<file path="src/rtl/alu_cmd_issuer_if.sv">
// Bundle of command, ALU-side and response signals between the issuer and its environment.
// The master modport is the issuer; the slave modport is the requester/ALU/consumer side.
interface alu_cmd_issuer_if #(
  parameter int WIDTH     = 16,
  parameter int ERR_CNT_W = 8
);
  logic                 CMD_VALID;
  logic                 CMD_READY;
  logic [WIDTH-1:0]     CMD_A;
  logic [WIDTH-1:0]     CMD_B;
  logic [3:0]           CMD_FUN;
  logic [WIDTH-1:0]     ALU_A;
  logic [WIDTH-1:0]     ALU_B;
  logic [3:0]           ALU_FUN;
  logic [WIDTH-1:0]     ALU_OUT;
  logic                 ARITH_FLAG;
  logic                 LOGIC_FLAG;
  logic                 CMP_FLAG;
  logic                 SHIFT_FLAG;
  logic                 RSP_VALID;
  logic                 RSP_READY;
  logic [WIDTH-1:0]     RSP_DATA;
  logic [3:0]           RSP_FLAGS;
  logic                 RSP_ERR;
  logic                 RSP_DZ;
  logic [15:0]          ISSUED_CNT;
  logic [ERR_CNT_W-1:0] ERR_CNT;

  modport master (
    input  CMD_VALID, CMD_A, CMD_B, CMD_FUN,
    input  ALU_OUT, ARITH_FLAG, LOGIC_FLAG, CMP_FLAG, SHIFT_FLAG,
    input  RSP_READY,
    output CMD_READY, ALU_A, ALU_B, ALU_FUN,
    output RSP_VALID, RSP_DATA, RSP_FLAGS, RSP_ERR, RSP_DZ,
    output ISSUED_CNT, ERR_CNT
  );

  modport slave (
    output CMD_VALID, CMD_A, CMD_B, CMD_FUN,
    output ALU_OUT, ARITH_FLAG, LOGIC_FLAG, CMP_FLAG, SHIFT_FLAG,
    output RSP_READY,
    input  CMD_READY, ALU_A, ALU_B, ALU_FUN,
    input  RSP_VALID, RSP_DATA, RSP_FLAGS, RSP_ERR, RSP_DZ,
    input  ISSUED_CNT, ERR_CNT
  );
endinterface

</file>
<file path="src/rtl/alu_cmd_issuer.sv">
// Single-outstanding command initiator for the registered 16-bit ALU: issues operands,
// captures result and class flags, checks the class, intercepts divide-by-zero.
module alu_cmd_issuer #(
  parameter int WIDTH     = 16,
  parameter int ERR_CNT_W = 8
) (
  input  logic              CLK,
  input  logic              RST,
  alu_cmd_issuer_if.master  bus
);

  typedef enum logic [1:0] {IDLE, ISSUE, CAPTURE, RESP} state_t;

  state_t               state_q, state_d;
  logic [WIDTH-1:0]     alu_a_q, alu_a_d;
  logic [WIDTH-1:0]     alu_b_q, alu_b_d;
  logic [3:0]           alu_fun_q, alu_fun_d;
  logic [WIDTH-1:0]     rsp_data_q, rsp_data_d;
  logic [3:0]           rsp_flags_q, rsp_flags_d;
  logic                 rsp_err_q, rsp_err_d;
  logic                 rsp_dz_q, rsp_dz_d;
  logic [15:0]          issued_cnt_q, issued_cnt_d;
  logic [ERR_CNT_W-1:0] err_cnt_q, err_cnt_d;

  logic                 cmd_ready;
  logic                 cmd_fire;
  logic                 div_zero;
  logic                 flag_mismatch;
  logic [3:0]           flags_in;
  logic [3:0]           exp_class;

  // Ready is masked by reset so nothing is accepted while reset is held.
  assign cmd_ready = (state_q == IDLE) && !RST;
  assign cmd_fire  = bus.CMD_VALID && cmd_ready;
  assign div_zero  = (bus.CMD_FUN == 4'b0011) && (bus.CMD_B == '0);
  assign flags_in  = {bus.ARITH_FLAG, bus.LOGIC_FLAG, bus.CMP_FLAG, bus.SHIFT_FLAG};
  assign flag_mismatch = (flags_in != exp_class);

  always_comb begin
    if (alu_fun_q <= 4'd3)       exp_class = 4'b1000;
    else if (alu_fun_q <= 4'd9)  exp_class = 4'b0100;
    else if (alu_fun_q <= 4'd12) exp_class = 4'b0010;
    else                         exp_class = 4'b0001;
  end

  always_comb begin
    state_d      = state_q;
    alu_a_d      = alu_a_q;
    alu_b_d      = alu_b_q;
    alu_fun_d    = alu_fun_q;
    rsp_data_d   = rsp_data_q;
    rsp_flags_d  = rsp_flags_q;
    rsp_err_d    = rsp_err_q;
    rsp_dz_d     = rsp_dz_q;
    issued_cnt_d = issued_cnt_q;
    err_cnt_d    = err_cnt_q;
    case (state_q)
      IDLE: begin
        if (cmd_fire) begin
          alu_a_d = bus.CMD_A;
          alu_b_d = bus.CMD_B;
          if (div_zero) begin
            // Substitute an ADD so the ALU never sees a zero divisor.
            alu_fun_d   = 4'b0000;
            rsp_data_d  = '1;
            rsp_flags_d = 4'b0000;
            rsp_err_d   = 1'b0;
            rsp_dz_d    = 1'b1;
            state_d     = RESP;
          end else begin
            alu_fun_d = bus.CMD_FUN;
            state_d   = ISSUE;
          end
        end
      end
      ISSUE: begin
        issued_cnt_d = issued_cnt_q + 16'd1;
        state_d      = CAPTURE;
      end
      CAPTURE: begin
        rsp_data_d  = bus.ALU_OUT;
        rsp_flags_d = flags_in;
        rsp_dz_d    = 1'b0;
        rsp_err_d   = flag_mismatch;
        if (flag_mismatch && (err_cnt_q != '1)) begin
          err_cnt_d = err_cnt_q + ERR_CNT_W'(1);
        end
        state_d = RESP;
      end
      RESP: begin
        if (bus.RSP_READY) begin
          state_d = IDLE;
        end
      end
      default: state_d = IDLE;
    endcase
  end

  always_ff @(posedge CLK) begin
    if (RST) begin
      state_q      <= IDLE;
      alu_a_q      <= '0;
      alu_b_q      <= '0;
      alu_fun_q    <= '0;
      rsp_data_q   <= '0;
      rsp_flags_q  <= '0;
      rsp_err_q    <= 1'b0;
      rsp_dz_q     <= 1'b0;
      issued_cnt_q <= '0;
      err_cnt_q    <= '0;
    end else begin
      state_q      <= state_d;
      alu_a_q      <= alu_a_d;
      alu_b_q      <= alu_b_d;
      alu_fun_q    <= alu_fun_d;
      rsp_data_q   <= rsp_data_d;
      rsp_flags_q  <= rsp_flags_d;
      rsp_err_q    <= rsp_err_d;
      rsp_dz_q     <= rsp_dz_d;
      issued_cnt_q <= issued_cnt_d;
      err_cnt_q    <= err_cnt_d;
    end
  end

  assign bus.CMD_READY  = cmd_ready;
  assign bus.ALU_A      = alu_a_q;
  assign bus.ALU_B      = alu_b_q;
  assign bus.ALU_FUN    = alu_fun_q;
  assign bus.RSP_VALID  = (state_q == RESP);
  assign bus.RSP_DATA   = rsp_data_q;
  assign bus.RSP_FLAGS  = rsp_flags_q;
  assign bus.RSP_ERR    = rsp_err_q;
  assign bus.RSP_DZ     = rsp_dz_q;
  assign bus.ISSUED_CNT = issued_cnt_q;
  assign bus.ERR_CNT    = err_cnt_q;

endmodule
</file>
<file path="src/flat_wrapper.sv">
// flat-port wrapper written by rule: the top's interface ports become plain ports
module alu_cmd_issuer_flat 
#(
  parameter int WIDTH     = 16,
  parameter int ERR_CNT_W = 8
)
  (CLK, RST, bus_CMD_VALID, bus_CMD_A, bus_CMD_B, bus_CMD_FUN, bus_ALU_OUT, bus_ARITH_FLAG, bus_LOGIC_FLAG, bus_CMP_FLAG, bus_SHIFT_FLAG, bus_RSP_READY, bus_CMD_READY, bus_ALU_A, bus_ALU_B, bus_ALU_FUN, bus_RSP_VALID, bus_RSP_DATA, bus_RSP_FLAGS, bus_RSP_ERR, bus_RSP_DZ, bus_ISSUED_CNT, bus_ERR_CNT);
  alu_cmd_issuer_if #(.WIDTH(WIDTH), .ERR_CNT_W(ERR_CNT_W)) bus_i ();
  input  logic CLK;
  input  logic RST;
  input wire logic [$bits(bus_i.CMD_VALID)-1:0] bus_CMD_VALID;
  input wire logic [$bits(bus_i.CMD_A)-1:0] bus_CMD_A;
  input wire logic [$bits(bus_i.CMD_B)-1:0] bus_CMD_B;
  input wire logic [$bits(bus_i.CMD_FUN)-1:0] bus_CMD_FUN;
  input wire logic [$bits(bus_i.ALU_OUT)-1:0] bus_ALU_OUT;
  input wire logic [$bits(bus_i.ARITH_FLAG)-1:0] bus_ARITH_FLAG;
  input wire logic [$bits(bus_i.LOGIC_FLAG)-1:0] bus_LOGIC_FLAG;
  input wire logic [$bits(bus_i.CMP_FLAG)-1:0] bus_CMP_FLAG;
  input wire logic [$bits(bus_i.SHIFT_FLAG)-1:0] bus_SHIFT_FLAG;
  input wire logic [$bits(bus_i.RSP_READY)-1:0] bus_RSP_READY;
  output wire logic [$bits(bus_i.CMD_READY)-1:0] bus_CMD_READY;
  output wire logic [$bits(bus_i.ALU_A)-1:0] bus_ALU_A;
  output wire logic [$bits(bus_i.ALU_B)-1:0] bus_ALU_B;
  output wire logic [$bits(bus_i.ALU_FUN)-1:0] bus_ALU_FUN;
  output wire logic [$bits(bus_i.RSP_VALID)-1:0] bus_RSP_VALID;
  output wire logic [$bits(bus_i.RSP_DATA)-1:0] bus_RSP_DATA;
  output wire logic [$bits(bus_i.RSP_FLAGS)-1:0] bus_RSP_FLAGS;
  output wire logic [$bits(bus_i.RSP_ERR)-1:0] bus_RSP_ERR;
  output wire logic [$bits(bus_i.RSP_DZ)-1:0] bus_RSP_DZ;
  output wire logic [$bits(bus_i.ISSUED_CNT)-1:0] bus_ISSUED_CNT;
  output wire logic [$bits(bus_i.ERR_CNT)-1:0] bus_ERR_CNT;
  assign bus_i.CMD_VALID = bus_CMD_VALID;
  assign bus_i.CMD_A = bus_CMD_A;
  assign bus_i.CMD_B = bus_CMD_B;
  assign bus_i.CMD_FUN = bus_CMD_FUN;
  assign bus_i.ALU_OUT = bus_ALU_OUT;
  assign bus_i.ARITH_FLAG = bus_ARITH_FLAG;
  assign bus_i.LOGIC_FLAG = bus_LOGIC_FLAG;
  assign bus_i.CMP_FLAG = bus_CMP_FLAG;
  assign bus_i.SHIFT_FLAG = bus_SHIFT_FLAG;
  assign bus_i.RSP_READY = bus_RSP_READY;
  assign bus_CMD_READY = bus_i.CMD_READY;
  assign bus_ALU_A = bus_i.ALU_A;
  assign bus_ALU_B = bus_i.ALU_B;
  assign bus_ALU_FUN = bus_i.ALU_FUN;
  assign bus_RSP_VALID = bus_i.RSP_VALID;
  assign bus_RSP_DATA = bus_i.RSP_DATA;
  assign bus_RSP_FLAGS = bus_i.RSP_FLAGS;
  assign bus_RSP_ERR = bus_i.RSP_ERR;
  assign bus_RSP_DZ = bus_i.RSP_DZ;
  assign bus_ISSUED_CNT = bus_i.ISSUED_CNT;
  assign bus_ERR_CNT = bus_i.ERR_CNT;
  alu_cmd_issuer #(.WIDTH(WIDTH), .ERR_CNT_W(ERR_CNT_W)) u_core (.CLK(CLK), .RST(RST), .bus(bus_i));
endmodule
</file>
<file path="config.mk">
export PLATFORM = ihp-sg13g2
export DESIGN_NAME = alu_cmd_issuer_flat
export DESIGN_NICKNAME = d
export VERILOG_FILES = /design/src/rtl/alu_cmd_issuer_if.sv /design/src/rtl/alu_cmd_issuer.sv /design/src/flat_wrapper.sv
export SDC_FILE = /design/constraint.sdc
export NUM_CORES = 1
export LEC_CHECK = 0
export BUFFER_PORTS_ARGS = -buffer_cell sg13g2_buf_4
export CORE_UTILIZATION = 35
export CTS_CLUSTER_SIZE = 5
export DETAILED_ROUTE_END_ITERATION = 10
export PLACE_DENSITY = 0.7
export SLEW_MARGIN = 20
export SYNTH_ARGS = -nofsm -noshare
export SYNTH_HDL_FRONTEND = slang
export SYNTH_SLANG_ARGS = --single-unit
</file>
<file path="constraint.sdc">
create_clock -name CLK -period 1.3 [get_ports CLK]
set_input_delay 0.26 -clock CLK [delete_from_list [all_inputs] [get_ports CLK]]
set_output_delay 0.26 -clock CLK [all_outputs]
set_load 0.005 [all_outputs]
</file>
==> impl_results.md, run 1 <==
* Status: finished with violations
* Failing checks: max-fanout violations
* Mapped Avg Cell Area at around 18 sq um
* Crit-path cells: o21ai_1 > nor2_1 > or4_1 > a22oi_1 > buf_8 > buf_1 > or3_1 > a21oi_1
* Synth Warn # at 1
* Startpoint types: flip-flop
* Sequential share of the synthesized area at 54.18%
* Headroom to the max-slew limit at 90.26%
* DR vias/cell at slightly above 5
* Placed instance count at 672
* Max-fanout violation count at 1
* NumNets Final at 753
* Worst Path Buf+Inv at 2
* Seq cells post-synth at 84
* CP Data Arrival Time at about 1.4 ns
* Setup CP Type: flip-flop to flip-flop
* Total power draw at 7.172 mW
* Core Region at 21100 sq um
* Share of cells above drive strength 1 at 30.16%
* WL Metal2 at around 8700 um
* Maximum root-to-sink buffer count at 2
* Area delta synth->final at 46.94%
* Clk Latency, worst-skew pair at 0.29 ns
* First-pass GRT wire length at 25910 um
* Maximum VDD drop at a little under 7 mV
* Commonest non-fill, non-tap cell in the layout: buf_4
* Metal4 usage at 0.02702%
* Fin cells at 703
* Final number of max-transition violations at 0
* Critical path capture point type: flip-flop
* FF-to-FF Start: u_core.bus.ALU_FUN[1]
* Drt initial violations at 147
* Required time worst endpoint at 1.47 ns
* Wire length on Metal3 at 7814 um
* Metal4 WL at 148 um
* DP Worst Slack at -0.1696 ns
* Final hold violations at 0
* Clk_skew at 0.005659 ns
* CP delay by family, top: compound AO/OA/AOI/OAI gates
* Gr ovfl total at 0
* CTS root buffer: buf_8
* Hold buffer count at CTS at 0
* Diode count at 0
* Tapcells at 0
* Routability cong. at 0.5745
* Final Cycle Share at 94.09%
* Die span in y at 182.3 um
* Worst Tran Pin Value at 0.2443 ns
* Hold Startpoint: bus_CMD_A[0]
* Register Area at 4119 sq um
* I/O pin cnt at 144
* Final min period at 1.223 ns
* Metal3 Use GR at between 10% and 20%
* Initial antenna violation count at 0
* Footprint of the multi-input gates at 3072 sq um
* CTS Sinks at 84
* RSZ-0062 raised after global routing: no
* Cts bufs inserted at 17
* H-tree Lvls at 4
* Critical Path Start: u_core.bus.ALU_FUN[1]
* Most frequent cells in the layout: buf_4, tiehi, dfrbpq_1, nand2_1, o21ai_1
* Largest net degree at the start of global routing at 17
* R2R depth at 8
* First-pass DRT Iterations at 4
* Final Util at between 50% and 60%
* Hold Crit Class: input port to flip-flop
* CTS clk-pin slew, worst paths at 0.03 ns
* Critical path peak fanout at 6
* Die Footprint at roughly 33000 sq um
* Gr usage total at 6.876%
* Routed WL per cell at 23.64 um
* Cell count along the critical path at 8
* Primary FF master, synth: dfrbpq_1
* Slowest CP cell: dfrbpq_1
* Port Buffers at 143
* Mapped cell area at 7595 sq um
* PwrDens at 642.6 nW/um^2
* Max Cap Viol at 0
* ANT nets after route at 0
* CTS tree: done
* Vias in the first global route at about 3800
* Hold_ws at 0.1255 ns
* Cell row count at 38
* Hold depth at 3
* Final routed DRC violation total at 0
* Die width at around 180 um
* Cells after Synth at between 400 and 500
* P_leak at 705.3 nW
* Detailed Place HPWL at 13600 um
* Fmax at about 0.8 GHz
* Final WL at 16620 um
* Fin worst setup slack at about 0.077 ns
* Final Setup Violations at 0
* Total number of vias at 3547
* GRT busiest layer: Metal2
* Fillers at 1190
* Netlist cell types at 33
* Crit path largest cell delay at between 0.15 and 0.2 ns
* Initial Util at 36.00%
* Metal2 Resource Use GR at 16.22%
-- cell families (layout without fill, tap and decap cells) --
kind of cell	after synthesis	after routing	synth area share, %
buffers and inverters	34	233	5.351
multiplexers	2	2	0.4778
other	1	84	0.09556
AND/OR/NAND/NOR	220	220	29.03
AO/OA/AOI/OAI	63	63	7.620
XOR/XNOR	17	17	3.249
flip-flops	84	84	54.18
-- synthesized netlist by cell type, drive strengths merged, types with 4 or more instances --
cell type  instances  area, sq um
and4               4        58.06
xor2              12        174.2
nand3b             7        88.91
nor2b              7        67.13
nand3              6        54.43
a21oi             12        108.9
buf               29        379.2
nand2             49        355.6
or3                4        50.80
and2              13        119.8
nor3              38        606.0
nand4              5        54.43
xnor2              5        72.58
o21ai             48        435.5
inv                5        27.22
nand2b            40        362.9
nor2              40        290.3
dfrbpq            84         4115
nor4               4        54.43
-- registers in the layout (all words and copies together), names as in the netlist --
signal                 flops
u_core.bus.ALU_A          16
u_core.bus.ALU_B          16
u_core.bus.ALU_FUN         4
u_core.bus.ERR_CNT         8
u_core.bus.ISSUED_CNT     16
u_core.bus.RSP_DATA       16
u_core.bus.RSP_DZ          1
u_core.bus.RSP_ERR         1
u_core.bus.RSP_FLAGS       4
u_core.state_q             2
-- worst min-delay path, stage by stage --
cell	delay (ns)
buf_4	0.06
nand2_1	0.03
o21ai_1	0.03
-- metrics by stage --
stage                     area (sq um)  TNS (ns)
after floorplan                   8197         0
after global placement           10320    -2.043
after detailed placement         10320    -2.986
after CTS                        11130         0
after global routing             11160         0
final                            11160         0
-- power breakdown --
part,internal (mW),total (mW),switching (mW)
Sequential,3.71,3.78,0.0765
Clock,1.87,2.71,0.846
Combinational,0.384,0.677,0.293
Total,5.96,7.17,1.22
-- final timing paths --
check	end	slack [ns]
worst max-delay path	u_core.bus.ERR_CNT[4]	0.08
worst min-delay path	u_core.bus.ALU_A[0]	0.13
worst max register to register	u_core.bus.ERR_CNT[4]	0.08
worst min register to register	u_core.bus.ALU_B[2]	0.30
-- area by class of cell --
cell class	instances	area share, %
Timing Repair Buffer	199	22.57
Inverter	5	0.2439
Clock buffer	17	6.714
Sequential cell	84	36.90
Multi-Input combinational cell	302	27.52
Tie cell	84	5.463
Clock inverter	12	0.5853
-- metal layers --
layer | up-vias | share of wire [%]
Metal5 | - | 0
Metal4 | 0 | 0.89
Metal2 | 1547 | 52
Metal3 | 43 | 47
Metal1 | 1957 | -
-- repair_timing --
| item | 4_1_cts | 5_1_grt |
|---|---|---|
| gates resized for setup | 0 | 5 |
| endpoints found under the setup margin | 0 | 9 |
| setup buffers | 0 | 2 |
(Power assumes the default switching activity.)
==> run 2: changes to the inputs <==
Settings changed: ABC_AREA set to 1, PLACE_DENSITY 0.7 to 0.71.
==> impl_results.md, run 2 <==
* Port Buffers at 143 (unchanged)
* Gr usage total at 7.238% (was 6.876%)
* Critical path peak fanout at 3 (was 6)
* Maximum root-to-sink buffer count at 2 (unchanged)
* Hold depth at 2 (was 3)
* Area delta synth->final at 60.10% (was 46.94%)
* Worst reg2reg path endpoint: u_core.bus.ISSUED_CNT[15] (was u_core.bus.ERR_CNT[4])
* PwrDens at 666.4 nW/um^2 (was 642.6 nW/um^2)
* CTS root buffer: buf_8 (unchanged)
* Vias in the first global route at 3742 (was 3806)
* Startpoint types: flip-flop (unchanged)
* Most frequent cells after synthesis: inv_1, dfrbpq_1, nand3_1 (was dfrbpq_1, nand2_1, o21ai_1)
* Setup TNS at -0.01176 ns (was 0 ns)
* Internal at 6.026 mW (was 5.956 mW)
* Initial antenna violation count at 0 (unchanged)
* Total number of vias at 3443 (was 3547)
* Core Region at 18940 sq um (was 21100 sq um)
* First-pass GRT wire length at 25100 um (was 25910 um)
* Largest family of logic cells by synthesized area: simple AND/OR/NAND/NOR gates (unchanged)
* DR vias/cell at 4.762 (was 5.046)
* Synth Warn # at 1 (unchanged)
* Mux share of post-synthesis cell area at 0% (was 0.4778%)
* H-tree Lvls at 4 (unchanged)
* Die width at 174.5 um (was 182.3 um)
* Maximum VDD drop at 11.71 mV (was 6.806 mV)
* First-pass DRT Iterations at 4 (unchanged)
* Post-synthesis simple-gate area fraction at 18.87% (was 29.03%)
* Xor/xnor share of the synthesized area at 0.8529% (was 3.249%)
* Worst Hold End: u_core.state_q[1] (was u_core.bus.ALU_A[0])
* R2r setup slk at -0.009 ns (was 0.08 ns)
* Dpl cell area at 9874 sq um (was 10320 sq um)
* Cell row count at 36 (was 38)
* Fmax at 0.7637 GHz (was 0.8175 GHz)
* Sequential share of the synthesized area at 60.45% (was 54.18%)
* Hold buffer count at CTS at 0 (unchanged)
* Status: finished with violations (unchanged)
* Net Sw Frac at 17.02% (was 16.94%)
* Critical path capture point type: flip-flop (unchanged)
* Detailed Place HPWL at 13120 um (was 13600 um)
* Tapcells at 0 (unchanged)
* Switch Pwr at 1.236 mW (was 1.215 mW)
* Die Footprint at 30440 sq um (was 33240 sq um)
* Comb pwr share at 9.7% (was 9.4%)
* Fillers at 1017 (was 1190)
* Required time worst endpoint at 1.47 ns (about the same)
* Final Util at 57.54% (was 52.90%)
* Fin worst setup slack at -0.009337 ns (was 0.07677 ns)
* Routed WL per cell at 22.32 um (was 23.64 um)
* Hold Startpoint: bus_RSP_READY (was bus_CMD_A[0])
* Final min period at 1.309 ns (was 1.223 ns)
* Initial Util at 35.94% (was 36.00%)
* I/O pin cnt at 144 (unchanged)
* CP Data Arrival Time at 1.48 ns (was 1.39 ns)
* Final hold violations at 0 (unchanged)
* Mapped Avg Cell Area at 16.44 sq um (was 18.04 sq um)
* Failing checks: max-fanout violations, negative setup slack (was max-fanout violations)
* Hold Crit Class: input port to flip-flop (unchanged)
* Final routed DRC violation total at 0 (unchanged)
* CTS Sinks at 84 (unchanged)
* CTS clk-pin slew, worst paths at 0.03 ns (about the same)
* Commonest non-fill, non-tap cell in the layout: buf_4 (unchanged)
* Cells taking the most area after synthesis: dfrbpq_1, inv_1, nand3_1 (was dfrbpq_1, nor3_2, o21ai_1)
* CTS tree: done (unchanged)
* Netlist cell types at 24 (was 33)
* Yosys top cell area share at 60.45% (was 54.18%)
* Die span in y at 174.5 um (was 182.3 um)
* Biggest area consumer among synthesized cells: dfrbpq_1 (unchanged)
* Cts bufs inserted at 17 (unchanged)
* Max Cap Viol at 0 (unchanged)
* Primary FF master, synth: dfrbpq_1 (unchanged)
* Seq cells post-synth at 84 (unchanged)
* Total power draw at 7.263 mW (was 7.172 mW)
* ANT nets after route at 0 (unchanged)
* Compound-Gate Fraction of Synth Area at 10.45% (was 7.620%)
* P_leak at 587.0 nW (was 705.3 nW)
* Reg power frac at 52.6% (was 52.7%)
* Final WL at 16140 um (was 16620 um)
* Hold_ws at 0.1346 ns (was 0.1255 ns)
* Final Setup Violations at 2 (was 0)
* Worst Tran Pin Value at 0.1758 ns (was 0.2443 ns)
* Headroom to the max-slew limit at 92.99% (was 90.26%)
* R2R depth at 11 (was 8)
* Setup CP Type: flip-flop to flip-flop (unchanged)
* Diode count at 0 (unchanged)
* RSZ-0062 raised after global routing: yes (was no)
* Most frequent cell after synthesis: inv_1 (was dfrbpq_1)
* FF-to-FF Start: u_core.state_q[1] (was u_core.bus.ALU_FUN[1])
* Most frequent cells in the layout: buf_4, inv_1, tiehi, dfrbpq_1, buf_1 (was buf_4, tiehi, dfrbpq_1, nand2_1, o21ai_1)
* NumNets Final at 770 (was 753)
* Mapped cell area at 6808 sq um (was 7595 sq um)
* Clk_skew at 0.009711 ns (was 0.005659 ns)
* Design area at 10900 sq um (was 11160 sq um)
* Clk Latency, worst-skew pair at 0.29 ns (about the same)
* Final number of max-transition violations at 0 (unchanged)
* Final Cycle Share at 100.7% (was 94.09%)
* Max-fanout violation count at 1 (unchanged)
* Cells after Synth at 414 (was 421)
* Gr ovfl total at 0 (unchanged)
* Routability cong. at 0.5935 (was 0.5745)
* Drt initial violations at 143 (was 147)
* Clock power share at 37.7% (was 37.8%)
* Largest net degree at the start of global routing at 17 (unchanged)
* Share of cells above drive strength 1 at 29.74% (was 30.16%)
## run 2: changes by cell type after synthesis, sizes merged, moves of 5 or more
cell	before	now
a221oi	0	17
buf	29	21
nand3	6	40
xor2	12	2
nor2	40	35
inv	5	87
nor3	38	25
and2	13	1
nand3b	7	0
nand2b	40	1
nand2	49	29
o21ai	48	39
## run 2: metal layers
metal / part of all wire (%) / routed length (um) / vias to the layer above / global-route usage, %
Metal4: 0.33 / 53 / 0 / 0
Metal3: 47 / 7638 / 23 / 12.35
Metal1: - / - / 1936 / -
Metal5: 0 / 0 / - / 0
Metal2: 52 / 8448 / 1484 / 17.09
## run 2: kinds of logic after synthesis
group	count (synthesis)
buffers and inverters	108
AOI/OAI and AO/OA	68
xor gates and xnor gates	4
and+or+nand+nor	149
DFF	84
other	1
## run 2: worst max path at each step
stage / start / end / slack [ns]
after global routing: u_core.bus.ERR_CNT[1] / u_core.bus.ERR_CNT[4] / -0.16
after floorplan: u_core.state_q[1] / u_core.bus.ISSUED_CNT[15] / -0.04
after detailed placement: bus_CMD_B[13] / u_core.bus.RSP_DATA[15] / -0.05
after CTS: u_core.state_q[1] / u_core.bus.ISSUED_CNT[15] / -0.02
final: u_core.state_q[1] / u_core.bus.ISSUED_CNT[15] / -0.009
after global placement: bus_CMD_B[13] / u_core.bus.RSP_DATA[1] / 0.0009
## run 2: power by group through the flow
stage	clock [mW]	combinational, mW	sequential, mW
final	2.74	0.703	3.82
after CTS	2.81	0.691	3.82
after global placement	0	0.674	3.84
after detailed placement	0	0.686	3.85
after floorplan	0	0.230	3.84
after global routing	2.92	0.780	3.83
## run 2: layout make-up
cell class                      instances  area [sq um]  area share, %
Sequential cell                        84          4124          37.84
Timing Repair Buffer                  215          2664          24.44
Multi-Input combinational cell        221          2175          19.96
Clock buffer                           20         771.1          7.075
Tie cell                               84         609.6          5.593
Inverter                               87         489.9          4.495
Clock inverter                         12         65.32         0.5993
## run 2: worst max-delay path: stages, from the launching register on
cell      delay (ns)
dfrbpq_2        0.19
inv_4           0.03
nand2_2         0.05
nor2_2          0.06
nand4_1         0.13
nor3_2          0.11
nand4_1         0.12
buf_4           0.12
nor3_2          0.10
nand3_1         0.12
nand2b_1        0.06
nor2b_2         0.10
## run 2: per-stage QoR
stage,instances,setup WS (ns)
floorplan,497,-0.04268
global placement,683,0.0008991
detailed placement,683,-0.04908
CTS,716,-0.02253
global route,723,-0.1579
finish,723,-0.009337
## run 2: what timing repair did
action,4_1_cts,5_1_grt
cloned,0,0
setup buffers,1,9
endpoints found under the setup margin,6,48
gates resized for setup,4,30
pin swaps,0,8
